File: src/rtl/pipe_stage_reg.sv
// Elastic pipeline stage register: one control word plus one datapath word per beat,
// with a one-beat skid buffer, per-beat bubble insertion, flush and a saturating bubble counter.
module pipe_stage_reg #(
  parameter int CTRL_W = 11,
  parameter int DATA_W = 111,
  parameter int CNT_W  = 16
) (
  input  logic              clk,
  input  logic              rst,
  input  logic              in_valid,
  output logic              in_ready,
  input  logic [CTRL_W-1:0] in_ctrl,
  input  logic [DATA_W-1:0] in_data,
  input  logic              kill,
  input  logic              flush,
  output logic              out_valid,
  input  logic              out_ready,
  output logic [CTRL_W-1:0] out_ctrl,
  output logic [DATA_W-1:0] out_data,
  output logic [CNT_W-1:0]  bubble_cnt,
  output logic [1:0]        dbg_state
);

  // Handshake: a beat moves across a port on a rising edge where valid and ready are
  // both high. Upstream must hold in_valid/in_ctrl/in_data stable until it is accepted.
  // in_ready is decoded from registered state only, so it never depends on out_ready.

  typedef enum logic [1:0] {
    ST_EMPTY = 2'd0,
    ST_ONE   = 2'd1,
    ST_FULL  = 2'd2
  } state_e;

  state_e state_q, state_d;

  logic [CTRL_W-1:0] main_ctrl_q, main_ctrl_d;
  logic [DATA_W-1:0] main_data_q, main_data_d;
  logic [CTRL_W-1:0] skid_ctrl_q, skid_ctrl_d;
  logic [DATA_W-1:0] skid_data_q, skid_data_d;
  logic [CNT_W-1:0]  bubble_cnt_q, bubble_cnt_d;

  logic              accept;
  logic              pop;
  logic [CTRL_W-1:0] in_ctrl_eff;

  assign in_ready  = (state_q != ST_FULL);
  assign out_valid = (state_q != ST_EMPTY);
  assign accept    = in_valid && in_ready && !flush;
  assign pop       = out_valid && out_ready;

  // A killed beat keeps its data but loses all control effects.
  assign in_ctrl_eff = kill ? '0 : in_ctrl;

  always_comb begin
    state_d     = state_q;
    main_ctrl_d = main_ctrl_q;
    main_data_d = main_data_q;
    skid_ctrl_d = skid_ctrl_q;
    skid_data_d = skid_data_q;

    if (flush) begin
      // Data registers keep their contents; only the control words are scrubbed.
      state_d     = ST_EMPTY;
      main_ctrl_d = '0;
      skid_ctrl_d = '0;
    end else begin
      unique case (state_q)
        ST_EMPTY: begin
          if (accept) begin
            main_ctrl_d = in_ctrl_eff;
            main_data_d = in_data;
            state_d     = ST_ONE;
          end
        end
        ST_ONE: begin
          if (accept && !pop) begin
            skid_ctrl_d = in_ctrl_eff;
            skid_data_d = in_data;
            state_d     = ST_FULL;
          end else if (accept && pop) begin
            main_ctrl_d = in_ctrl_eff;
            main_data_d = in_data;
          end else if (pop) begin
            state_d = ST_EMPTY;
          end
        end
        ST_FULL: begin
          if (pop) begin
            main_ctrl_d = skid_ctrl_q;
            main_data_d = skid_data_q;
            state_d     = ST_ONE;
          end
        end
        default: state_d = ST_EMPTY;
      endcase
    end
  end

  always_comb begin
    bubble_cnt_d = bubble_cnt_q;
    if (accept && kill && (bubble_cnt_q != {CNT_W{1'b1}})) begin
      bubble_cnt_d = bubble_cnt_q + CNT_W'(1);
    end
  end

  always_ff @(posedge clk or posedge rst) begin
    if (rst) begin
      state_q      <= ST_EMPTY;
      main_ctrl_q  <= '0;
      main_data_q  <= '0;
      skid_ctrl_q  <= '0;
      skid_data_q  <= '0;
      bubble_cnt_q <= '0;
    end else begin
      state_q      <= state_d;
      main_ctrl_q  <= main_ctrl_d;
      main_data_q  <= main_data_d;
      skid_ctrl_q  <= skid_ctrl_d;
      skid_data_q  <= skid_data_d;
      bubble_cnt_q <= bubble_cnt_d;
    end
  end

  assign out_ctrl   = out_valid ? main_ctrl_q : '0;
  assign out_data   = main_data_q;
  assign bubble_cnt = bubble_cnt_q;
  assign dbg_state  = state_q;

endmodule

File: config.mk
export PLATFORM = ihp-sg13g2
export DESIGN_NAME = pipe_stage_reg
export DESIGN_NICKNAME = d
export VERILOG_FILES = /design/src/rtl/pipe_stage_reg.sv
export SDC_FILE = /design/constraint.sdc
export NUM_CORES = 1
export LEC_CHECK = 0
export BUFFER_PORTS_ARGS = -buffer_cell sg13g2_buf_4
export CAP_MARGIN = 20
export CORE_MARGIN = 25
export CORE_UTILIZATION = 50
export CTS_CLUSTER_DIAMETER = 50
export DETAILED_ROUTE_END_ITERATION = 12
export PLACE_DENSITY = 0.88
export SYNTH_ARGS = -nofsm -noshare
export SYNTH_HDL_FRONTEND = slang
export SYNTH_SLANG_ARGS = --single-unit
File: constraint.sdc
create_clock -name clk -period 6 [get_ports clk]
set_clock_uncertainty 0.05 [all_clocks]
set_input_delay 1.2 -clock clk [delete_from_list [all_inputs] [get_ports clk]]
set_output_delay 1.2 -clock clk [all_outputs]
set_load 0.005 [all_outputs]
==> metrics <==
outcome=finished, final reports clean; flop-to-flop setup slack=3.81 ns; number of H-tree levels=3; CP delay by family, top=buffers and inverters; GRT Resource Usage Total=8.53%; Reg clk slew, reported paths=0.02 ns; antenna-violating nets left=0; Hold Startpoint=main_ctrl_q[10]; final routed DRC violation total=0; Max IR drop VDD=2.44 mV; Layout fillers=1823; pwr/cell area=192 nW/um2; initial antenna violation count=0; Final Cell Area=27500 um2; Synth cell types=30; Top Layer Used=Metal4; Final Util=65.1%; Worst path max stage delay=0.26 ns; Final min period=2.83 ns; TritonCTS Sinks=262; largest net degree at the start of global routing=9; Initial Util=51.0%; synthesized net count=951; Wirelength per Cell=35.6 um; Sw Ratio=17.1%; worst-path cell chain=buf_4 > nor2b_2 > a22oi_1 > nor2_2 > buf_1 > buf_1 > buf_1 > buf_1 > mux2_1; CP Class=in2reg; Metal3 wire length=19500 um; WL final=43300 um; max-fanout violation count=0; CTS max path bufs=3; #FFs+latches synth=262; Final #Nets=1325; crit share post-route=47.2%; Critical Path Start Type=primary input; height of the die=257 um; sequential cell area=12800 um2; setup TNS=0 ns; TritonCTS Buffers=48; vias in the first global route=8324; post-DP HPWL=34600 um; CORE AREA=42200 um2; Via density=6.11; CTS tree=built; area of the multi-input gates=7700 um2; Worst-Margin Slew=0.356 ns; commonest non-fill, non-tap cell in the layout=mux2_1; post-route setup slack=3.17 ns; Final setup viols=0; Slew headroom=85.8%; I/O pin count=270; Yosys warnings=1; post-CTS sizing=0; die width=257 um; clock latency at the later pin of the worst-skew pair=0.30 ns; first-pass GRT wire length=64500 um; Syn Inst Count=823; ant diodes=0; most frequent cells in the layout=341 x mux2_1, 269 x buf_4, 262 x dfrbpq_1; CP startpoint=in_valid; First-pass DRT Iterations=4; most used cell, CP=buf_1; clock power share=31.5%; R2R Path Start=dbg_state[1]; Leak=1190 nW; net switching power=904 uW; placed cell area=25300 um2; Remaining Overflow, GRT=0; vias=7451; Place WS=2.84 ns; synth-to-layout area growth=27.7%; crit-path max FO=8; Max Cap Violations=0; final hold vios=0; WL Metal2=23200 um; DR iter-0 viols=332; Pint=4.38 mW; Synth Area per Inst=26.2 um2; sequential share of the synthesized area=59.6%; CP Data Arrival Time=2.96 ns; # Post-CTS Setup Buffers=0; Post-CTS Hold Buffers=0; fin. max-slew vios=0; input/output buffers=269; tapcell count=0; die area=66300 um2; WP data required=6.13 ns; Worst setup EP type=flip-flop; WP buf/inv=5; Metal4 Wirelength=648 um; share of cells above drive strength 1=27.6%; standard-cell rows=54; CP max stage cell=buf_1; Max Clk Rate=0.353 GHz; RSZ-0062 raised after global routing=no; Layout Cells excl Fill=1219; GPL Wtd Cong=0.587; Sequential Power Share=56.7%; combinational share of power=11.8%; root buf cell=buf_8; Min-Delay Path Class=reg2reg; placed cell count=1147; synthesized area=21500 um2
[path summary, 6_finish.rpt]
check / cells after the start / endpoint
setup / recovery: 9 / out_data[92]
hold / removal: 2 / main_ctrl_q[10]
setup reg to reg: 8 / out_data[70]
hold reg to reg: 2 / main_ctrl_q[10]
max in group asynchronous: 8 / out_data[22]
min in group asynchronous: 2 / skid_data_q[1]
[power groups by stage]
stage / Clock, mW / Sequential, mW / Combinational (mW)
3_3_place_gp: 0 / 3.00 / 0.610
3_5_place_dp: 0 / 3.01 / 0.631
5_1_grt: 1.74 / 3.03 / 0.676
4_1_cts: 1.68 / 3.00 / 0.634
6_report: 1.67 / 3.00 / 0.625
2_1_floorplan: 0 / 3.00 / 0.323
[routing by layer]
layer,vias up,track usage (%)
Metal5,-,0
Metal1,3909,-
Metal2,3476,20.5
Metal3,66,14.0
Metal4,0,0.217
[metrics by stage]
| stage | power (mW) | hold WS, ns |
|---|---|---|
| 2_1_floorplan | 3.32 | 0.210 |
| 3_3_place_gp | 3.61 | 0.223 |
| 3_5_place_dp | 3.64 | 0.224 |
| 4_1_cts | 5.31 | 0.231 |
| 5_1_grt | 5.45 | 0.255 |
| 6_report | 5.29 | 0.228 |
[worst register-to-register path: stages (launching register included)]
cell	delay (ns)
dfrbpq_1	0.26
nor2b_2	0.15
buf_1	0.22
buf_1	0.27
buf_1	0.27
buf_1	0.24
buf_1	0.28
mux2_1	0.22
mux2_1	0.12
[area by class of cell]
type	count	share of cell area, %
multi-input cells	500	28.0
clock inverters	22	0.548
repair buffers	378	17.1
flip-flops and latches	262	46.7
clock buffers	50	7.54
inverters	7	0.139
[registers in the layout, summed over array words and instances, names as in the netlist]
name         count
bubble_cnt      16
dbg_state        2
main_ctrl_q     11
out_data       111
skid_ctrl_q     11
skid_data_q    111
[synth_stat cells, drive strengths merged]
| master | n | area, um2 |
|---|---|---|
| a21o | 2 | 25.4 |
| nor3 | 2 | 32.7 |
| inv | 7 | 38.1 |
| nor2 | 18 | 134 |
| a221oi | 1 | 14.5 |
| nand2 | 24 | 174 |
| a22oi | 3 | 32.5 |
| and4 | 4 | 58.1 |
| and3 | 3 | 38.1 |
| or2 | 1 | 9.07 |
| o21ai | 23 | 209 |
| nor4 | 1 | 21.8 |
| xnor2 | 2 | 29.0 |
| a21oi | 20 | 181 |
| nand3b | 11 | 140 |
| nand3 | 6 | 54.4 |
| nand2b | 15 | 136 |
| dfrbpq | 262 | 12800 |
| nand4 | 4 | 43.5 |
| nor2b | 14 | 134 |
| mux2 | 341 | 6190 |
| buf | 54 | 953 |
| and2 | 5 | 45.4 |
[cells by family after synthesis]
family / Yosys count / share of synthesized area (%)
mux: 341 / 28.7
flops: 262 / 59.6
simple gates: 108 / 4.75
buf+inv: 61 / 4.60
compound gates: 49 / 2.15
xor+xnor: 2 / 0.135
Power figures use the tool's default switching activity.
